--- src/rtl/fetch_pkg.sv ---
// Shared types and constants for the instruction fetch stage.
package fetch_pkg;

  localparam int unsigned INSTR_W = 32;
  localparam int unsigned ADDR_W  = 32;

  // Value presented on the instruction bus for a fault marker entry.
  localparam logic [INSTR_W-1:0] FAULT_INSTR = '0;

  typedef enum logic [1:0] {
    IDLE  = 2'd0,
    FETCH = 2'd1,
    HALT  = 2'd2
  } fetch_state_e;

  // A PC is fetchable when word aligned and the whole word lies inside memory.
  function automatic logic isLegalPc(input logic [ADDR_W-1:0] pc,
                                     input logic [ADDR_W-1:0] lastPc);
    return (pc[1:0] == 2'b00) && (pc <= lastPc);
  endfunction

endpackage

--- src/rtl/instr_fetch_unit_if.sv ---
// Fetch-stage bus: instruction memory read port, IF/ID handshake to decode,
// redirect request and the delivered-instruction counter.
interface instr_fetch_unit_if;
  import fetch_pkg::*;

  logic [ADDR_W-1:0]  oImemAddr;
  logic [INSTR_W-1:0] iImemInstr;
  logic               oIfValid;
  logic               iIdReady;
  logic [INSTR_W-1:0] oIfInstr;
  logic [ADDR_W-1:0]  oIfPc;
  logic [ADDR_W-1:0]  oIfPcPlus4;
  logic               oIfFault;
  logic               iRedirect;
  logic [ADDR_W-1:0]  iRedirectPc;
  logic [31:0]        oFetchCount;

  // Fetch unit side.
  modport master (
    output oImemAddr,
    input  iImemInstr,
    output oIfValid,
    input  iIdReady,
    output oIfInstr,
    output oIfPc,
    output oIfPcPlus4,
    output oIfFault,
    input  iRedirect,
    input  iRedirectPc,
    output oFetchCount
  );

  // Environment side: memory, decode and redirect source.
  modport slave (
    input  oImemAddr,
    output iImemInstr,
    input  oIfValid,
    output iIdReady,
    input  oIfInstr,
    input  oIfPc,
    input  oIfPcPlus4,
    input  oIfFault,
    output iRedirect,
    output iRedirectPc,
    input  oFetchCount
  );

endinterface

--- src/rtl/if_id_reg.sv ---
// IF/ID pipeline register: holds one fetched entry for decode.
// Flush beats load, load beats consume; otherwise the entry holds.
module if_id_reg
  import fetch_pkg::*;
(
  input  logic               iClk,
  input  logic               iRstN,
  input  logic               iLoad,
  input  logic               iFlush,
  input  logic               iConsume,
  input  logic [INSTR_W-1:0] iInstr,
  input  logic [ADDR_W-1:0]  iPc,
  input  logic               iFault,
  output logic               oValid,
  output logic [INSTR_W-1:0] oInstr,
  output logic [ADDR_W-1:0]  oPc,
  output logic               oFault
);

  logic               validQ;
  logic [INSTR_W-1:0] instrQ;
  logic [ADDR_W-1:0]  pcQ;
  logic               faultQ;

  // Entry register; payload only changes on load so a stalled entry stays stable.
  always_ff @(posedge iClk or negedge iRstN) begin
    if (!iRstN) begin
      validQ <= 1'b0;
      instrQ <= '0;
      pcQ    <= '0;
      faultQ <= 1'b0;
    end else if (iFlush) begin
      validQ <= 1'b0;
    end else if (iLoad) begin
      validQ <= 1'b1;
      instrQ <= iInstr;
      pcQ    <= iPc;
      faultQ <= iFault;
    end else if (iConsume) begin
      validQ <= 1'b0;
    end
  end

  assign oValid = validQ;
  assign oInstr = instrQ;
  assign oPc    = pcQ;
  assign oFault = faultQ;

endmodule

--- src/rtl/instr_fetch_unit.sv ---
// Program counter, fetch FSM, PC legality check and delivered-instruction
// counter; the fetched entry itself lives in if_id_reg.
module instr_fetch_unit
  import fetch_pkg::*;
#(
  parameter logic [ADDR_W-1:0] RESET_PC  = 32'h0000_0000,
  parameter int unsigned       MEM_BYTES = 1024
) (
  input  logic                 iClk,
  input  logic                 iRstN,
  instr_fetch_unit_if.master   bus
);

  // Highest byte address at which a full word still fits in memory.
  localparam logic [ADDR_W-1:0] LastPc = ADDR_W'(MEM_BYTES - 4);

  fetch_state_e       stateQ;
  logic [ADDR_W-1:0]  pcQ;
  logic [31:0]        countQ;

  logic               pcLegal;
  logic               load;
  logic               consume;
  logic [INSTR_W-1:0] loadInstr;

  assign pcLegal   = isLegalPc(pcQ, LastPc);
  assign consume   = bus.oIfValid & bus.iIdReady;
  // Load only when IF/ID is empty or being drained this cycle.
  assign load      = (stateQ == FETCH) & (!bus.oIfValid | bus.iIdReady) & !bus.iRedirect;
  assign loadInstr = pcLegal ? bus.iImemInstr : FAULT_INSTR;

  // FSM and PC: redirect wins in every state; a fault freezes the PC in HALT.
  always_ff @(posedge iClk or negedge iRstN) begin
    if (!iRstN) begin
      stateQ <= IDLE;
      pcQ    <= RESET_PC;
    end else if (bus.iRedirect) begin
      stateQ <= FETCH;
      pcQ    <= bus.iRedirectPc;
    end else begin
      unique case (stateQ)
        IDLE: stateQ <= FETCH;
        FETCH: begin
          if (load) begin
            if (pcLegal) begin
              pcQ <= pcQ + ADDR_W'(4);
            end else begin
              stateQ <= HALT;
            end
          end
        end
        HALT:    stateQ <= HALT;
        default: stateQ <= IDLE;
      endcase
    end
  end

  // Counts every decode accept, fault markers and redirect-cycle accepts included.
  always_ff @(posedge iClk or negedge iRstN) begin
    if (!iRstN) begin
      countQ <= '0;
    end else if (consume) begin
      countQ <= countQ + 32'd1;
    end
  end

  if_id_reg uIfIdReg (
    .iClk     (iClk),
    .iRstN    (iRstN),
    .iLoad    (load),
    .iFlush   (bus.iRedirect),
    .iConsume (consume),
    .iInstr   (loadInstr),
    .iPc      (pcQ),
    .iFault   (!pcLegal),
    .oValid   (bus.oIfValid),
    .oInstr   (bus.oIfInstr),
    .oPc      (bus.oIfPc),
    .oFault   (bus.oIfFault)
  );

  assign bus.oImemAddr   = pcQ;
  assign bus.oFetchCount = countQ;
  assign bus.oIfPcPlus4  = bus.oIfPc + ADDR_W'(4);

endmodule
--- src/flat_wrapper.sv ---
// flat-port wrapper written by rule: the top's interface ports become plain ports
module instr_fetch_unit_flat import fetch_pkg::*;
#(
  parameter logic [ADDR_W-1:0] RESET_PC  = 32'h0000_0000,
  parameter int unsigned       MEM_BYTES = 1024
)
  (iClk, iRstN, bus_oImemAddr, bus_iImemInstr, bus_oIfValid, bus_iIdReady, bus_oIfInstr, bus_oIfPc, bus_oIfPcPlus4, bus_oIfFault, bus_iRedirect, bus_iRedirectPc, bus_oFetchCount);
  instr_fetch_unit_if bus_i ();
  input  logic iClk;
  input  logic iRstN;
  output wire logic [$bits(bus_i.oImemAddr)-1:0] bus_oImemAddr;
  input wire logic [$bits(bus_i.iImemInstr)-1:0] bus_iImemInstr;
  output wire logic [$bits(bus_i.oIfValid)-1:0] bus_oIfValid;
  input wire logic [$bits(bus_i.iIdReady)-1:0] bus_iIdReady;
  output wire logic [$bits(bus_i.oIfInstr)-1:0] bus_oIfInstr;
  output wire logic [$bits(bus_i.oIfPc)-1:0] bus_oIfPc;
  output wire logic [$bits(bus_i.oIfPcPlus4)-1:0] bus_oIfPcPlus4;
  output wire logic [$bits(bus_i.oIfFault)-1:0] bus_oIfFault;
  input wire logic [$bits(bus_i.iRedirect)-1:0] bus_iRedirect;
  input wire logic [$bits(bus_i.iRedirectPc)-1:0] bus_iRedirectPc;
  output wire logic [$bits(bus_i.oFetchCount)-1:0] bus_oFetchCount;
  assign bus_oImemAddr = bus_i.oImemAddr;
  assign bus_i.iImemInstr = bus_iImemInstr;
  assign bus_oIfValid = bus_i.oIfValid;
  assign bus_i.iIdReady = bus_iIdReady;
  assign bus_oIfInstr = bus_i.oIfInstr;
  assign bus_oIfPc = bus_i.oIfPc;
  assign bus_oIfPcPlus4 = bus_i.oIfPcPlus4;
  assign bus_oIfFault = bus_i.oIfFault;
  assign bus_i.iRedirect = bus_iRedirect;
  assign bus_i.iRedirectPc = bus_iRedirectPc;
  assign bus_oFetchCount = bus_i.oFetchCount;
  instr_fetch_unit #(.RESET_PC(RESET_PC), .MEM_BYTES(MEM_BYTES)) u_core (.iClk(iClk), .iRstN(iRstN), .bus(bus_i));
endmodule
--- config.mk ---
export PLATFORM = ihp-sg13g2
export DESIGN_NAME = instr_fetch_unit_flat
export DESIGN_NICKNAME = d
export VERILOG_FILES = /design/src/rtl/fetch_pkg.sv /design/src/rtl/instr_fetch_unit_if.sv /design/src/rtl/if_id_reg.sv /design/src/rtl/instr_fetch_unit.sv /design/src/flat_wrapper.sv
export SDC_FILE = /design/constraint.sdc
export NUM_CORES = 1
export LEC_CHECK = 0
export BUFFER_PORTS_ARGS = -buffer_cell sg13g2_buf_4
export CORE_UTILIZATION = 51
export DETAILED_ROUTE_END_ITERATION = 7
export PLACE_DENSITY = 0.82
export RECOVER_POWER = 50
export SETUP_SLACK_MARGIN = 0.3
export SYNTH_ARGS = -nofsm -noshare
export SYNTH_HDL_FRONTEND = slang
export SYNTH_SLANG_ARGS = --single-unit
export TNS_END_PERCENT = 1
--- constraint.sdc ---
create_clock -name iClk -period 1.8 [get_ports iClk]
set_input_delay 0 -clock iClk [delete_from_list [all_inputs] [get_ports iClk]]
set_output_delay 0 -clock iClk [all_outputs]
set_load 0.005 [all_outputs]
--- ihp-sg13g2_excerpts/config.mk ---
# From ihp-sg13g2/config.mk (excerpt)
# A value set with ?= is a default, which the design's own settings replace.
export DONT_USE_CELLS += \
sg13g2_lgcp_1 \
sg13g2_sighold \
sg13g2_slgcp_1 \
sg13g2_dfrbp_2
export IO_PLACER_V ?= Metal2
export IO_PLACER_H ?= Metal3
export CORE_MARGIN ?= 17.5
export PLACE_DENSITY ?= 0.65
export MIN_ROUTING_LAYER    ?= Metal2
export MAX_ROUTING_LAYER    ?= Metal5
--- ihp-sg13g2_excerpts/tech.lef ---
# From ihp-sg13g2/lef/sg13g2_tech.lef (excerpt)
LAYER Metal1
  TYPE ROUTING ;
  DIRECTION HORIZONTAL ;
  PITCH 0.42 ;
  WIDTH 0.16 ;
END Metal1
LAYER Metal2
  TYPE ROUTING ;
  DIRECTION VERTICAL ;
  PITCH 0.48 ;
  WIDTH 0.20 ;
END Metal2
LAYER Metal3
  TYPE ROUTING ;
  DIRECTION HORIZONTAL ;
  PITCH 0.42 ;
  WIDTH 0.20 ;
END Metal3
LAYER Metal4
  TYPE ROUTING ;
  DIRECTION VERTICAL ;
  PITCH 0.48 ;
  WIDTH 0.20 ;
END Metal4
LAYER Metal5
  TYPE ROUTING ;
  DIRECTION HORIZONTAL ;
  PITCH 0.42 ;
  WIDTH 0.20 ;
END Metal5
# From ihp-sg13g2/lef/sg13g2_stdcell.lef (excerpt)
SITE CoreSite
  CLASS CORE ;
  SIZE 0.48 BY 3.78 ;
END CoreSite
--- ihp-sg13g2_excerpts/setRC.tcl ---
# From ihp-sg13g2/setRC.tcl (excerpt)
# kohm/um and pF/um, for estimates until the routed wires are extracted.
set_layer_rc -layer Metal2 -resistance 2.53519E-03 -capacitance 1.69121E-04
set_layer_rc -layer Metal3 -resistance 1.54329E-03 -capacitance 1.82832E-04
set_layer_rc -layer Metal4 -resistance 6.31424E-04 -capacitance 1.66454E-04
set_layer_rc -layer Metal5 -resistance 6.84051E-04 -capacitance 8.57431E-05
set_wire_rc -signal -resistance 2.07259E-03 -capacitance 1.73072E-04
set_wire_rc -clock -resistance 2.48603E-03 -capacitance 1.44812E-04
--- ihp-sg13g2_excerpts/cells.lib ---
/* Parts of the Liberty data used for synthesis and timing (excerpt, values as in the source).
   Cells: for some kinds of gate, the type with the most total area after synthesis of the first
   run. Some cells of the worst setup path after synthesis of the first run are included. Delay
   tables are given for some arcs of that path, cut to the rows and columns near its slews and
   loads. Of an arc's conditions, only those that set its delay on the path are kept. Further tables
   are examples, with their first few index points only. Other cells, attributes and tables are
   omitted. */
/* ihp-sg13g2/lib/sg13g2_stdcell_typ_1p20V_25C.lib */
library (sg13g2_stdcell_typ_1p20V_25C) {
  delay_model : table_lookup;
  capacitive_load_unit (1,pf);
  leakage_power_unit : "1pW";
  time_unit : "1ns";
  voltage_unit : "1V";
  nom_temperature : 25;
  nom_voltage : 1.2;
  operating_conditions (sg13g2_stdcell_typ_1p20V_25C) {
    process : 1;
    temperature : 25;
    voltage : 1.2;
  }
  power_lut_template (POWER_7x7ds1) {
    variable_1 : input_transition_time;
    variable_2 : total_output_net_capacitance;
  }
  lu_table_template (TIMING_DELAY_7x7ds1) {
    variable_1 : input_net_transition;
    variable_2 : total_output_net_capacitance;
  }
  power_lut_template (passive_POWER_7x1ds1) {
    variable_1 : input_transition_time;
  }
  cell (sg13g2_and4_1) {
    area : 14.5152;
    pin (X) {
      direction : "output";
      function : "(A*B*C*D)";
      timing () {
        related_pin : "C";
        timing_sense : positive_unate;
        timing_type : combinational;
        cell_rise (TIMING_DELAY_7x7ds1) {
          index_1 ("0.0186, 0.0966");
          index_2 ("0.001, 0.0234");
          values ( \
            "0.135677, 0.218892", \
            "0.163985, 0.247489" \
          );
        }
      }
    }
    pin (A) {
      direction : "input";
      capacitance : 0.00236977;
      rise_capacitance : 0.0023564;
      fall_capacitance : 0.00238314;
    }
    pin (B) {
      direction : "input";
      capacitance : 0.00249579;
      rise_capacitance : 0.00253026;
      fall_capacitance : 0.00246131;
    }
    pin (C) {
      direction : "input";
      capacitance : 0.00249119;
      rise_capacitance : 0.00253497;
      fall_capacitance : 0.00244741;
    }
    pin (D) {
      direction : "input";
      capacitance : 0.00249915;
      rise_capacitance : 0.00255237;
      fall_capacitance : 0.00244592;
    }
  }
  cell (sg13g2_dfrbpq_1) {
    area : 48.9888;
    cell_leakage_power : 510.516;
    pin (Q) {
      direction : "output";
      function : "IQ";
      timing () {
        related_pin : "CLK";
        timing_sense : non_unate;
        timing_type : rising_edge;
        cell_rise (TIMING_DELAY_7x7ds1) {
          index_1 ("0.0186, 0.0966");
          index_2 ("0.001, 0.0234");
          values ( \
            "0.156312, 0.221556", \
            "0.193883, 0.259702" \
          );
        }
      }
    }
    pin (CLK) {
      direction : "input";
      capacitance : 0.00276968;
      rise_capacitance : 0.00296935;
      fall_capacitance : 0.00253673;
      internal_power () {
        rise_power (passive_POWER_7x1ds1) {
          index_1 ("0.0186, 0.0966, 0.174");
          values ( \
            "0.0110468, 0.0106605, 0.0106869" \
          );
        }
      }
    }
    pin (D) {
      direction : "input";
      capacitance : 0.00141962;
      rise_capacitance : 0.00140953;
      fall_capacitance : 0.00142972;
    }
    pin (RESET_B) {
      direction : "input";
      capacitance : 0.00508666;
      rise_capacitance : 0.00509659;
      fall_capacitance : 0.00507838;
    }
    ff (IQ,IQN) {
      clear : "RESET_B'";
      clocked_on : "CLK";
      next_state : "D";
    }
  }
  cell (sg13g2_mux2_1) {
    area : 18.144;
    cell_leakage_power : 246.339;
    pin (X) {
      direction : "output";
      function : "(!S*A0)+(S*A1)";
      internal_power () {
        related_pin : "S";
        rise_power (POWER_7x7ds1) {
          index_1 ("0.0186, 0.0966, 0.174");
          index_2 ("0.001, 0.0234, 0.039");
          values ( \
            "0.00907677, 0.00945737, 0.00948487", \
            "0.00898543, 0.00934673, 0.00940513", \
            "0.00895423, 0.00924473, 0.00930633" \
          );
        }
      }
    }
    pin (A0) {
      direction : "input";
      capacitance : 0.00278055;
      rise_capacitance : 0.00282301;
      fall_capacitance : 0.00273808;
    }
    pin (A1) {
      direction : "input";
      capacitance : 0.00288461;
      rise_capacitance : 0.0029269;
      fall_capacitance : 0.00284232;
    }
    pin (S) {
      direction : "input";
      capacitance : 0.00505031;
      rise_capacitance : 0.00509659;
      fall_capacitance : 0.00500403;
    }
  }
  cell (sg13g2_nand2_1) {
    area : 7.2576;
    cell_leakage_power : 81.2456;
    pin (Y) {
      direction : "output";
      function : "!(A*B)";
    }
    pin (A) {
      direction : "input";
      capacitance : 0.00288593;
      rise_capacitance : 0.00292764;
      fall_capacitance : 0.00284422;
    }
    pin (B) {
      direction : "input";
      capacitance : 0.00297812;
      rise_capacitance : 0.00309603;
      fall_capacitance : 0.0028602;
    }
  }
  cell (sg13g2_nand4_1) {
    area : 10.8864;
    pin (Y) {
      direction : "output";
      function : "!(A*B*C*D)";
      timing () {
        related_pin : "D";
        timing_sense : negative_unate;
        timing_type : combinational;
        cell_fall (TIMING_DELAY_7x7ds1) {
          index_1 ("0.0186, 0.0966, 0.174, 0.3294, 0.6408");
          index_2 ("0.001, 0.0234");
          values ( \
            "0.0829563, 0.26089", \
            "0.108794, 0.289985", \
            "0.1265, 0.313436", \
            "0.15249, 0.354015", \
            "0.187634, 0.422377" \
          );
        }
      }
    }
    pin (A) {
      direction : "input";
      capacitance : 0.00287103;
      rise_capacitance : 0.00290247;
      fall_capacitance : 0.00283958;
    }
    pin (B) {
      direction : "input";
      capacitance : 0.00301034;
      rise_capacitance : 0.00310698;
      fall_capacitance : 0.00291369;
    }
    pin (C) {
      direction : "input";
      capacitance : 0.00302907;
      rise_capacitance : 0.00313842;
      fall_capacitance : 0.00291972;
    }
    pin (D) {
      direction : "input";
      capacitance : 0.00299934;
      rise_capacitance : 0.00312127;
      fall_capacitance : 0.00287742;
    }
  }
  cell (sg13g2_xnor2_1) {
    area : 14.5152;
    pin (Y) {
      direction : "output";
      function : "!(A^B)";
      timing () {
        related_pin : "B";
        timing_sense : positive_unate;
        timing_type : combinational;
        when : "A";
        cell_fall (TIMING_DELAY_7x7ds1) {
          index_1 ("0.0186, 0.0966, 0.174");
          index_2 ("0.001, 0.0234");
          values ( \
            "0.0719399, 0.16319", \
            "0.103958, 0.197621", \
            "0.124748, 0.219568" \
          );
        }
      }
    }
    pin (A) {
      direction : "input";
      capacitance : 0.00562179;
      rise_capacitance : 0.00565498;
      fall_capacitance : 0.0055886;
    }
    pin (B) {
      direction : "input";
      capacitance : 0.00508831;
      rise_capacitance : 0.00510961;
      fall_capacitance : 0.00506701;
    }
  }
}
======== Word-level counts from Yosys, hierarchy flattened ========
Cells that the tools add are included.
word-level totals
  flip-flop bits (word level) ............. 132
  bits of input ports ..................... 68
  output and inout bits ................... 162
operators by class
  $add $sub $neg .......................... 3
  magnitude comparators ................... 1
  eq/ne operators ......................... 4
  mux-type cells .......................... 12
  bitwise operators ....................... 5
  reductions and logical operators ........ 13
operators by type and width
  kind                     count
  $mux W32                 5
  $add A32 B3 Y32 const B  2
  $add A32 B1 Y32 const B  1
  $le A32 B10 Y1 const B   1
  $mux W2                  3
  $pmux W2 S3              1
  $reduce_bool A2 Y1       3
  $logic_not A2 Y1         2
  $reduce_and A2 Y1        2
  $and A1 B1 Y1            3
  $logic_not A1 Y1         3
  $mux W1                  3
  $ne A3 B2 Y1 const B     1
  $ne A3 B3 Y1 const B     1
  $reduce_and A3 Y1        1
  $reduce_bool A3 Y1       1
  $eq A2 B1 Y1 const B     1
  $eq A2 B2 Y1 const B     1
  $logic_and A1 B1 Y1      1
  $not A1 Y1               1
  $or A1 B1 Y1             1

======== Logic depth before layout (Yosys ltp) ========
Gate-level depths: netlist of the first run.
  word-level depth ........................ 7
  depth in mapped cells ................... 8
  gate-level depth less buffers ........... 5

======== By module ========
A second synthesis of the first run with hierarchy kept.
second synthesis, totals
  cell total of the unflattened synthesis .. 501
  area, all modules ....................... 11067.8 sq um
by module, submodules not included
  module            times used  cells an instance  area each (sq um)  seq. area each (sq um)
  instr_fetch_unit  1           359                6468.3             3233.3
  if_id_reg         1           142                4599.5             3233.3

======== Worst setup path before layout of the first run ========
OpenSTA, ideal clock, no wires.
  path type ............................... reg-to-reg
  start ................................... reg u_core.uIfIdReg.validQ, in the netlist u_core.uIfIdReg.oValid
  end ..................................... reg u_core.countQ[14], in the netlist u_core.bus.oFetchCount[14]
  arrival ................................. 1169 ps
  setup slack ............................. 508 ps
  stages on the path, launching flop included .. 6
  cell sequence ........................... dfrbpq_1 -> and4_1 -> nand4_1 -> nor4_2 -> nand4_1 -> xnor2_1
on the way
  word-level cells in the longest chain between the ends .. 1
ends and longest elaborated chain
  what                    RTL line                text
  from (decl)             if_id_reg.sv:20         logic validQ;
  from (signal assigned)  if_id_reg.sv:28         validQ <= 1'b0;
  from (signal assigned)  if_id_reg.sv:33         validQ <= 1'b0;
  from (signal assigned)  if_id_reg.sv:35         validQ <= 1'b1;
  $and A1 B1 Y1           instr_fetch_unit.sv:27  assign consume = bus.oIfValid & bus.iIdReady;
  to (signal assigned)    instr_fetch_unit.sv:63  countQ <= countQ + 32'd1;
  to (decl)               instr_fetch_unit.sv:19  logic [31:0] countQ;
Every way passes these cells.
A chain may end at the register's enable or synchronous reset.

======== Worst setup path in the final report of the first run ========
  start ................................... reg u_core.uIfIdReg.pcQ[12], in the netlist u_core.uIfIdReg.oPc[12]
  end ..................................... out bus_oIfPcPlus4[31]
on the way
  word-level cells in the longest chain between the ends .. 1
ends and longest elaborated chain
  what                    RTL line                text
  from (decl)             if_id_reg.sv:22         logic [ADDR_W-1:0] pcQ;
  from (signal assigned)  if_id_reg.sv:37         pcQ <= iPc;
  $add A32 B3 Y32         instr_fetch_unit.sv:84  assign bus.oIfPcPlus4 = bus.oIfPc + ADDR_W'(4);
  to (decl)               flat_wrapper.sv:17      output wire logic [$bits(bus_i.oIfPcPlus4)-1:0] bus_oIfPcPlus4;
Every way passes these cells.

======== Use of the excerpt's cells after synthesis of the first run ========
cells by type
  cell                           count  total area (sq um)
  dfrbpq_1                       132    6466.5
  mux2_1                         53     961.6
  nand2_1                        93     675.0
  xnor2_1                        46     667.7
  nand4_1                        19     206.8
  and4_1                         10     145.2
  types not in the excerpt (22)  194    1828.8
  all cells                      547    10951.6

======== Cell delays on the worst setup path before layout of the first run ========
OpenSTA, ideal clock, no wires.
launch
  path type ............................... reg-to-reg
  clock arrival at the launching flip-flop .. 0.0000 ns
arc by arc
  cell      timing arc  edges         input slew (ns)  fanout  output load (pF)  arc delay (ns)  arrival at the output (ns)
  dfrbpq_1  CLK to Q    rise to rise  0.0000           6       0.0199            0.2022          0.2022
  and4_1    C to X      rise to rise  0.0895           2       0.0062            0.1809          0.3830
  nand4_1   D to Y      rise to fall  0.0516           4       0.0167            0.2194          0.6024
  nor4_2    B to Y      fall to rise  0.2175           7       0.0217            0.2840          0.8864
  nand4_1   D to Y      rise to fall  0.2496           1       0.0051            0.1744          1.0608
  xnor2_1   B to Y      fall to fall  0.1070           1       0.0014            0.1085          1.1693
at the end point
  arrival ................................. 1.1693 ns
  required time ........................... 1.6773 ns
  setup slack ............................. 0.5079 ns

==> flow_metrics.env, run 1 <==
export IMPL_worst_slack_ns=0.196
export IMPL_syn_area_per_cell_um2=20.0
export IMPL_grt_overflow=0
export IMPL_drive_above_1_share=0.202
export IMPL_p_int_w=0.00818
export IMPL_worstPathRequired_ns=1.80
export IMPL_violations="max-fanout violations"
export IMPL_synth_top_cell_by_area="dfrbpq_1"
export IMPL_wl_per_cell_um=31.2
export IMPL_rows=38
export IMPL_p_per_area_nw_per_um2=594
export IMPL_synth_simple_gate_area_frac=0.165
export IMPL_synthDistinctLibCells=28
export IMPL_period_share=0.891
export IMPL_dpl_hpwl_um=20700
export IMPL_ff_latch_area_um2=6480
export IMPL_postSynthCellCount=547
export IMPL_power_switching_w=0.00200
export IMPL_layout_common_cells="dfrbpq_1 (127), buf_4 (123), dlygate4sd2_1 (98), nand2_1 (93), buf_1 (82)"
export IMPL_tns_ns=0
export IMPL_multi_input_area_um2=4160
export IMPL_whs_ns=0.162
export IMPL_clk_latency_ns=0.36
export IMPL_drt_initial_drc_count=336
export IMPL_wl_um=29200
export IMPL_nFillCells=688
export IMPL_path_max_fanout=5
export IMPL_p_leak_nw=420
export IMPL_drc=0
export IMPL_cts_sinks=132
export IMPL_seq_power_share=0.472
export IMPL_synth_top_cell_area_share=0.590
export IMPL_num_io_pins=230
export IMPL_combPwrFrac=0.166
export IMPL_crit_path_end="bus_oIfPcPlus4[31]"
export IMPL_grt_pass1_vias=5643
export IMPL_grt_max_degree=17
export IMPL_gp_congestion=0.610
export IMPL_die_x_um=182
export IMPL_rr_startpoint="u_core.bus.oFetchCount[0]"
export IMPL_tap_cell_count=0
export IMPL_place_ws_ns=0.268
export IMPL_htreeDepth=5
export IMPL_reg2regPathDepth=7
export IMPL_final_common_cell="dfrbpq_1"
export IMPL_start_util=0.523
export IMPL_drtAntennaViolNets=0
export IMPL_place_inst=789
export IMPL_grt_pass1_wl_um=43000
export IMPL_port_buffers=229
export IMPL_rsz0062_at_grt="yes"
export IMPL_status="finished with violations"
export IMPL_hold_viol=0
export IMPL_synth_compound_area_share=0.0417
export IMPL_ys_seq_area_frac=0.590
export IMPL_drv_slew=0
export IMPL_vdd_ir_drop_max_v=0.00864
export IMPL_synth_area_um2=11000
export IMPL_clk_pin_slew_worst_paths_ns=0.02
export IMPL_arrival_ns=1.60
export IMPL_hold_class="input port to flip-flop"
export IMPL_synth_fp_nets=615
export IMPL_setup_worst_path_start="u_core.uIfIdReg.oPc[12]"
export IMPL_syn_to_final_growth_pct=56.5
export IMPL_ys_ff_latch=132
export IMPL_timing_rr_end="u_core.bus.oFetchCount[22]"
export IMPL_first_pass_iters=5
export IMPL_vias=5567
export IMPL_pwr_share_clk=0.362
export IMPL_nets=1002
export IMPL_cap_violations=0
export IMPL_drv_fanout=1
export IMPL_track_usage=0.116
export IMPL_viasPerCell=5.95
export IMPL_root_buffer="buf_8"
export IMPL_antenna_found_initial=0
export IMPL_antennaDiodeCount=0
export IMPL_r2r_slack_ns=0.32
export IMPL_synth_xor_area_share=0.0835
export IMPL_fmax_mhz=624
export IMPL_yosys_warnings=1
export IMPL_synth_comb_area_leader="simple AND/OR/NAND/NOR gates"
export IMPL_power_switching_share=0.197
export IMPL_synth_top_cells_by_area="dfrbpq_1 (59%), mux2_1 (8.8%), nand2_1 (6.2%)"
export IMPL_finalCriticalPeriod_ns=1.60
export IMPL_hold_path_depth=4
export IMPL_fp_dieArea_um2=33000
export IMPL_setup_violations=0
export IMPL_end_kind="output port"
export IMPL_cts_tree="built"
export IMPL_maxSlewHeadroom=0.883
export IMPL_worst_slew_pin_slew_ns=0.295
export IMPL_criticalPathCategory="flip-flop to output port"
export IMPL_stdcell_count=936
export IMPL_finalClockSkew_ns=0.00535
export IMPL_numCtsBuffers=49
export IMPL_cts_max_path_buffers=3
export IMPL_worst_setup_path_start_kind="flip-flop"
export IMPL_fp_coreArea_um2=21000
export IMPL_fp_dieH_um=182
export IMPL_synth_area_mux_share=0.0878
synthesized netlist by cell type:
cell,count
dfrbpq_1,132
nand2_1,93
mux2_1,53
xnor2_1,46
o21ai_1,37
buf_1,31
nand3_1,24
nand4_1,19
xor2_1,17
inv_1,12
and4_1,10
nor2_1,10
nor4_1,9
and2_1,8
nor3_1,8
buf_2,6
a21oi_1,5
nand2b_1,5
or2_1,5
a221oi_1,3
a22oi_1,3
and3_1,3
nand3b_1,2
nor4_2,2
nor2_2,1
nor2b_1,1
nor3_2,1
or3_1,1
how the worst min path moves through the flow:
| stage | endpoint | slack, ns | startpoint |
|---|---|---|---|
| 3_5_place_dp | u_core.bus.oImemAddr[2] | 0.17 | bus_iRedirectPc[2] |
| 3_3_place_gp | u_core.bus.oImemAddr[2] | 0.17 | bus_iRedirectPc[2] |
| 2_1_floorplan | u_core.bus.oFetchCount[0] | 0.1 | iRstN |
| 5_1_grt | u_core.bus.oImemAddr[9] | 0.16 | bus_iRedirect |
| 6_report | u_core.bus.oImemAddr[9] | 0.16 | bus_iRedirect |
| 4_1_cts | u_core.bus.oImemAddr[9] | 0.03 | bus_iRedirect |
metal layers:
layer	track usage	up-vias	routed length [um]
Metal5	0	-	0
Metal1	-	2765	-
Metal4	0.00654	0	1070
Metal3	0.169	168	12300
Metal2	0.304	2634	15800
area by class of cell:
type                    count  area share
flip-flops and latches    132       0.378
repair buffers            373       0.287
multi-input cells         366       0.243
clock buffers              49      0.0878
inverters                  12     0.00381
clock inverters             4     0.00127
cell families (layout without fill, tap and decap cells):
| family | after synthesis | after routing |
|---|---|---|
| mux | 53 | 53 |
| buf+inv | 49 | 438 |
| flops | 132 | 132 |
| xor+xnor | 63 | 63 |
| simple gates | 202 | 202 |
| compound gates | 48 | 48 |
power by group through the flow:
stage	Sequential (W)	Combinational (W)	Clock, W
floorplan	0.00472	0.000556	0
CTS	0.00484	0.00167	0.00370
global placement	0.00484	0.00154	0
global route	0.00485	0.00180	0.00386
finish	0.00480	0.00169	0.00369
detailed placement	0.00486	0.00156	0
critical path: stages, from the launching register on:
cell      delay [ns]
dfrbpq_1        0.27
nand3_1         0.15
nor4_2          0.18
and4_2          0.27
nand4_1         0.13
xnor2_1         0.12
buf_4           0.12
repair_timing:
| item | in CTS | in global routing |
|---|---|---|
| setup buffers | 6 | 22 |
| hold buffers | 66 | 0 |
| setup endpoints to repair | 27 | 82 |
| pin swaps | 3 | 13 |
| hold endpoints to repair | 73 | 0 |
| gates resized for setup | 3 | 19 |
flip-flops by register name (all words and copies together) (netlist names):
name and flops:
u_core.bus.oFetchCount 32, u_core.bus.oImemAddr 32, u_core.uIfIdReg.oInstr 32, u_core.uIfIdReg.oPc 32
u_core.stateQ 2, u_core.uIfIdReg.oFault 1, u_core.uIfIdReg.oValid 1
metrics by stage:
step / util / power, W / cell area [um2]
after global placement: 0.686 / 0.00637 / 14400
after CTS: 0.813 / 0.0102 / 17000
final: 0.818 / 0.0102 / 17100
after floorplan: - / 0.00528 / 11000
after global routing: 0.818 / 0.0105 / 17100
after detailed placement: 0.686 / 0.00642 / 14400
No activity file was read; power rests on OpenSTA's default activity.
==> inputs of run 2 (changes only) <==
--- a/config.mk
+++ b/config.mk
@@ -6,10 +6,11 @@
 export NUM_CORES = 1
 export LEC_CHECK = 0
 export BUFFER_PORTS_ARGS = -buffer_cell sg13g2_buf_4
+export CORE_MARGIN = 22
 export CORE_UTILIZATION = 51
 export DETAILED_ROUTE_END_ITERATION = 7
 export PLACE_DENSITY = 0.82
-export RECOVER_POWER = 50
+export RECOVER_POWER = 100
 export SETUP_SLACK_MARGIN = 0.3
 export SYNTH_ARGS = -nofsm -noshare
 export SYNTH_HDL_FRONTEND = slang
==> run 2 against run 1 <==
Against the previous run:
- critical path type unchanged
- clock power about the same
- count of clock-buffer cells in the layout stayed put
- worst hold slack better by 0.023 ns
- total power rose by 0.21%
- first-iteration DRC count rose by 18%
- utilization down 0.58 points
- the run still ends with max-fanout violations unresolved
- register-to-register slack worse by 0.12 ns
- routed wire length up 7.9%
- sequential share of layout area is 0.19 points higher
- largest power group unchanged
==> flow_metrics.env, run 2 (synthesized netlist as in run 1, its figures left out) <==
export IMPL_clk_pin_slew_worst_paths_ns=0.02
export IMPL_gp_congestion=0.603
export IMPL_fmax_mhz=599
export IMPL_seq_power_share=0.471
export IMPL_syn_to_final_growth_pct=55.9
export IMPL_crit_buf_inv=1
export IMPL_grt_pass1_vias=5794
export IMPL_drv_fanout=1
export IMPL_cts_tree="built"
export IMPL_cp_slowest_cell="dfrbpq_1"
export IMPL_tns_ns=0
export IMPL_layout_common_cells="dfrbpq_1 (123), dlygate4sd2_1 (115), buf_1 (99), nand2_1 (93), buf_4 (87)"
export IMPL_arrival_ns=1.67
export IMPL_pwr_share_clk=0.365
export IMPL_cts_sinks=132
export IMPL_violations="max-fanout violations"
export IMPL_path_delay_family="simple AND/OR/NAND/NOR gates"
export IMPL_root_buffer="buf_8"
export IMPL_grt_pass1_wl_um=46100
export IMPL_hold_viol=0
export IMPL_end_kind="output port"
export IMPL_track_usage=0.114
export IMPL_p_per_area_nw_per_um2=598
export IMPL_p_int_w=0.00814
export IMPL_htreeDepth=5
export IMPL_numCtsBuffers=49
export IMPL_antenna_found_initial=0
export IMPL_period_share=0.927
export IMPL_cpPeakStageDelay_ns=0.29
export IMPL_power_switching_w=0.00207
export IMPL_tap_cell_count=0
export IMPL_worst_setup_path_start_kind="flip-flop"
export IMPL_post_route_util=0.812
export IMPL_dpl_hpwl_um=22000
export IMPL_fp_coreArea_um2=21000
export IMPL_worst_slew_pin_slew_ns=0.354
export IMPL_power_switching_share=0.203
export IMPL_num_io_pins=230
export IMPL_final_common_cell="dfrbpq_1"
export IMPL_vdd_ir_drop_max_v=0.00726
export IMPL_wl_per_cell_um=33.6
export IMPL_path_max_fanout=8
export IMPL_clk_latency_ns=0.37
export IMPL_cts_max_path_buffers=3
export IMPL_setup_violations=0
export IMPL_die_x_um=191
export IMPL_finalClockSkew_ns=0.00934
export IMPL_finalCriticalPeriod_ns=1.67
export IMPL_drive_above_1_share=0.161
export IMPL_grt_overflow=0
export IMPL_worstPathRequired_ns=1.80
export IMPL_path_cells="nand3_1 -> nor4_2 -> and4_2 -> nand4_1 -> xnor2_1 -> buf_4"
export IMPL_drt_initial_drc_count=396
export IMPL_fp_dieArea_um2=36300
export IMPL_drv_slew=0
export IMPL_rsz0062_at_grt="yes"
export IMPL_criticalPathCategory="flip-flop to output port"
export IMPL_hold_class="input port to flip-flop"
export IMPL_viasPerCell=6.12
export IMPL_drtAntennaViolNets=0
export IMPL_p_leak_nw=421
export IMPL_wl_um=31500
export IMPL_start_util=0.521
export IMPL_rows=38
export IMPL_status="finished with violations"
export IMPL_fp_dieH_um=191
export IMPL_nets=1004
export IMPL_combPwrFrac=0.165
export IMPL_first_pass_iters=4
export IMPL_port_buffers=229
export IMPL_grt_max_degree=17
export IMPL_vias=5745
export IMPL_cap_violations=0
export IMPL_antennaDiodeCount=0
export IMPL_drc=0
export IMPL_maxSlewHeadroom=0.859
[run 2: metrics by stage]
stage	worst slack (ns)	hold slack, ns	instance area (um2)	power (W)	cells
global route	0.0220	0.175	17100	0.0105	938
finish	0.131	0.184	17100	0.0102	938
detailed placement	0.278	0.172	14400	0.00645	790
floorplan	0.508	0.0970	11000	0.00528	547
CTS	0.272	0.171	17200	0.0103	926
global placement	0.322	0.171	14400	0.00640	790
[run 2: worst min-delay path: cells and delay by family]
kind                   cells  cell delay, ns
AO/OA/AOI/OAI              1            0.05
AND/OR/NAND/NOR            1            0.03
buffers and inverters      2            0.43
[run 2: final timing paths]
| check | from | endpoint | slack [ns] | cells past startpoint |
|---|---|---|---|---|
| max | u_core.uIfIdReg.oPc[10] | bus_oIfPcPlus4[31] | 0.13 | 6 |
| min | bus_iImemInstr[25] | u_core.uIfIdReg.oInstr[25] | 0.18 | 4 |
| max reg2reg | u_core.bus.oImemAddr[17] | u_core.uIfIdReg.oInstr[23] | 0.20 | 7 |
| min reg2reg | u_core.bus.oFetchCount[31] | u_core.bus.oFetchCount[31] | 0.27 | 1 |
| max in group asynchronous | iRstN | u_core.uIfIdReg.oPc[24] | 0.79 | 5 |
| min in group asynchronous | iRstN | u_core.uIfIdReg.oInstr[18] | 0.41 | 3 |
[run 2: power by group through the flow]
stage,registers [W],logic [W],clock network [W]
global placement,0.00484,0.00156,0
global route,0.00485,0.00180,0.00388
floorplan,0.00472,0.000556,0
detailed placement,0.00486,0.00158,0
finish,0.00480,0.00168,0.00372
CTS,0.00483,0.00175,0.00372
[run 2: what timing repair did]
action,4_1_cts,5_1_grt
endpoints found under the hold margin,74,0
hold buffers,68,0
gates resized for setup,20,1
setup buffers,15,12
pin swaps,9,5
setup endpoints to repair,28,72
[run 2: layout make-up]
class,count,area (um2)
sequential,132,6480
timing repair buffer,375,4850
multi-input combinational,366,4150
fill,703,3950
clock buffer,49,1500
inverter,12,65.3
clock inverter,4,21.8
[run 2: routing by layer]
| layer | global-route usage | wire (um) |
|---|---|---|
| Metal2 | 0.309 | 17500 |
| Metal5 | 0 | 0 |
| Metal4 | 0.00754 | 1680 |
| Metal3 | 0.159 | 12300 |
==> inputs of run 3 (changes only) <==
--- a/config.mk
+++ b/config.mk
@@ -6,12 +6,16 @@
 export NUM_CORES = 1
 export LEC_CHECK = 0
 export BUFFER_PORTS_ARGS = -buffer_cell sg13g2_buf_4
+export CELL_PAD_IN_SITES_DETAIL_PLACEMENT = 1
+export CELL_PAD_IN_SITES_GLOBAL_PLACEMENT = 1
 export CORE_MARGIN = 22
-export CORE_UTILIZATION = 51
+export CORE_UTILIZATION = 41
 export DETAILED_ROUTE_END_ITERATION = 7
-export PLACE_DENSITY = 0.82
+export HOLD_SLACK_MARGIN = 0.12
+export PLACE_DENSITY_LB_ADDON = 0.1
 export RECOVER_POWER = 100
 export SETUP_SLACK_MARGIN = 0.3
+export SLEW_MARGIN = 20
 export SYNTH_ARGS = -nofsm -noshare
 export SYNTH_HDL_FRONTEND = slang
 export SYNTH_SLANG_ARGS = --single-unit
==> run 3 against run 2 <==
Against the previous run:
- the flow still finishes with violations (max-fanout violations)
- utilization is 16 points lower
- worst hold slack improved by 0.0053 ns
- global-route usage down 1.4 points
- critical path type unchanged
- largest power group unchanged
- highest routed layer unchanged
==> flow_metrics.env, run 3 (synthesized netlist as in run 1, its figures left out) <==
export IMPL_status="finished with violations"
export IMPL_violations="max-fanout violations"
export IMPL_syn_to_final_growth_pct=57.0
export IMPL_nets=1014
export IMPL_arrival_ns=1.65
export IMPL_fp_coreArea_um2=26500
export IMPL_rsz0062_at_grt="yes"
export IMPL_start_util=0.413
export IMPL_whs_ns=0.189
export IMPL_layout_common_cells="dlygate4sd2_1 (119), dfrbpq_1 (119), buf_1 (104), nand2_1 (93), buf_4 (89)"
export IMPL_cap_violations=0
export IMPL_viasPerCell=5.70
export IMPL_drv_slew=0
export IMPL_cts_sinks=132
export IMPL_numCtsBuffers=49
export IMPL_dpl_hpwl_um=23300
export IMPL_num_io_pins=230
export IMPL_cts_max_path_buffers=3
export IMPL_place_inst=793
export IMPL_hold_path_depth=4
export IMPL_tns_ns=0
export IMPL_vias=5404
export IMPL_first_pass_iters=4
export IMPL_fp_dieH_um=207
export IMPL_root_buffer="buf_8"
export IMPL_fmax_mhz=605
export IMPL_gp_congestion=0.582
export IMPL_drv_fanout=1
export IMPL_die_x_um=207
export IMPL_grt_pass1_vias=5999
export IMPL_worst_setup_path_start_kind="flip-flop"
export IMPL_clk_latency_ns=0.37
export IMPL_antenna_found_initial=0
export IMPL_criticalPathCategory="flip-flop to output port"
export IMPL_grt_overflow=0
export IMPL_grt_max_degree=17
export IMPL_grt_pass1_wl_um=47500
export IMPL_worstPathRequired_ns=1.80
export IMPL_htreeDepth=5
export IMPL_wl_um=32400
export IMPL_reg2regPathDepth=7
export IMPL_drc=0
export IMPL_drtAntennaViolNets=0
export IMPL_clk_pin_slew_worst_paths_ns=0.02
export IMPL_p_per_area_nw_per_um2=597
export IMPL_fp_dieArea_um2=43000
export IMPL_finalCriticalPeriod_ns=1.65
export IMPL_worst_slew_pin_slew_ns=0.351
export IMPL_end_kind="output port"
export IMPL_track_usage=0.0998
export IMPL_port_buffers=229
export IMPL_hold_class="input port to flip-flop"
export IMPL_setup_violations=0
export IMPL_drive_above_1_share=0.171
export IMPL_cts_tree="built"
export IMPL_rows=43
export IMPL_path_max_fanout=4
export IMPL_drt_initial_drc_count=235
export IMPL_hold_viol=0
export IMPL_finalClockSkew_ns=0.00640
export IMPL_maxSlewHeadroom=0.860
export IMPL_tap_cell_count=0
export IMPL_p_leak_nw=644
export IMPL_period_share=0.918
export IMPL_stdcell_count=948
export IMPL_nFillCells=1532
export IMPL_vdd_ir_drop_max_v=0.00739
export IMPL_wl_per_cell_um=34.2
export IMPL_antennaDiodeCount=0
run 3: cell types whose count changed in the layout (fill, tap and decap cells not counted), sizes merged:
| cell | previous run | this run |
|---|---|---|
| dlygate4sd1 | 6 | 0 |
| buf | 235 | 245 |
| dlygate4sd2 | 115 | 119 |
| dlygate4sd3 | 68 | 70 |
run 3: area by class of cell:
class | instances | area, um2 | share of cell area
clock inverters | 4 | 21.8 | 0.00127
inverters | 12 | 65.3 | 0.00380
clock buffers | 49 | 1500 | 0.0875
repair buffers | 385 | 4960 | 0.288
flip-flops and latches | 132 | 6490 | 0.377
multi-input cells | 366 | 4160 | 0.242
run 3: timing repair:
item / CTS / global route
resized for setup: 19 / 5
hold buffers: 70 / 0
setup buffers: 11 / 21
cloned: 0 / 0
pin swaps: 10 / 8
setup endpoints to repair: 47 / 79
hold endpoints to repair: 105 / 0
run 3: worst max-delay path, stage by stage (launching register included):
cell,delay (ns)
dfrbpq_1,0.22
nand3_1,0.13
nor4_2,0.23
and4_2,0.27
nand3_1,0.14
xnor2_1,0.16
buf_4,0.13
run 3: through the flow:
step	utilization	setup WS (ns)	cell area, um2	total power, W
2_1_floorplan	-	0.508	11000	0.00528
3_3_place_gp	0.543	0.298	14400	0.00644
3_5_place_dp	0.543	0.191	14400	0.00648
4_1_cts	0.648	0.226	17200	0.0104
5_1_grt	0.648	0.0278	17200	0.0106
6_report	0.648	0.147	17200	0.0103
run 3: path summary, 6_finish.rpt:
kind,from,slack (ns),endpoint
worst max-delay path,u_core.uIfIdReg.oPc[20],0.15,bus_oIfPcPlus4[30]
worst max register to register,u_core.bus.oImemAddr[17],0.24,u_core.uIfIdReg.oInstr[17]
max in group asynchronous,iRstN,0.74,u_core.bus.oFetchCount[7]
min in group asynchronous,iRstN,0.32,u_core.bus.oImemAddr[8]
worst min-delay path,bus_iImemInstr[30],0.19,u_core.uIfIdReg.oInstr[30]
worst min register to register,u_core.bus.oFetchCount[31],0.28,u_core.bus.oFetchCount[31]
run 3: routing by layer:
layer   track usage  wire length (um)
Metal3        0.145             13100
Metal2        0.268             18900
Metal5            0                 0
Metal4     0.000942               354
run 3: power breakdown:
| group | internal, W | total (W) | switching (W) |
|---|---|---|---|
| Sequential | 0.00449 | 0.00478 | 0.000292 |
| Combinational | 0.00106 | 0.00177 | 0.000712 |
| Clock | 0.00264 | 0.00371 | 0.00108 |
| Total | 0.00818 | 0.0103 | 0.00208 |
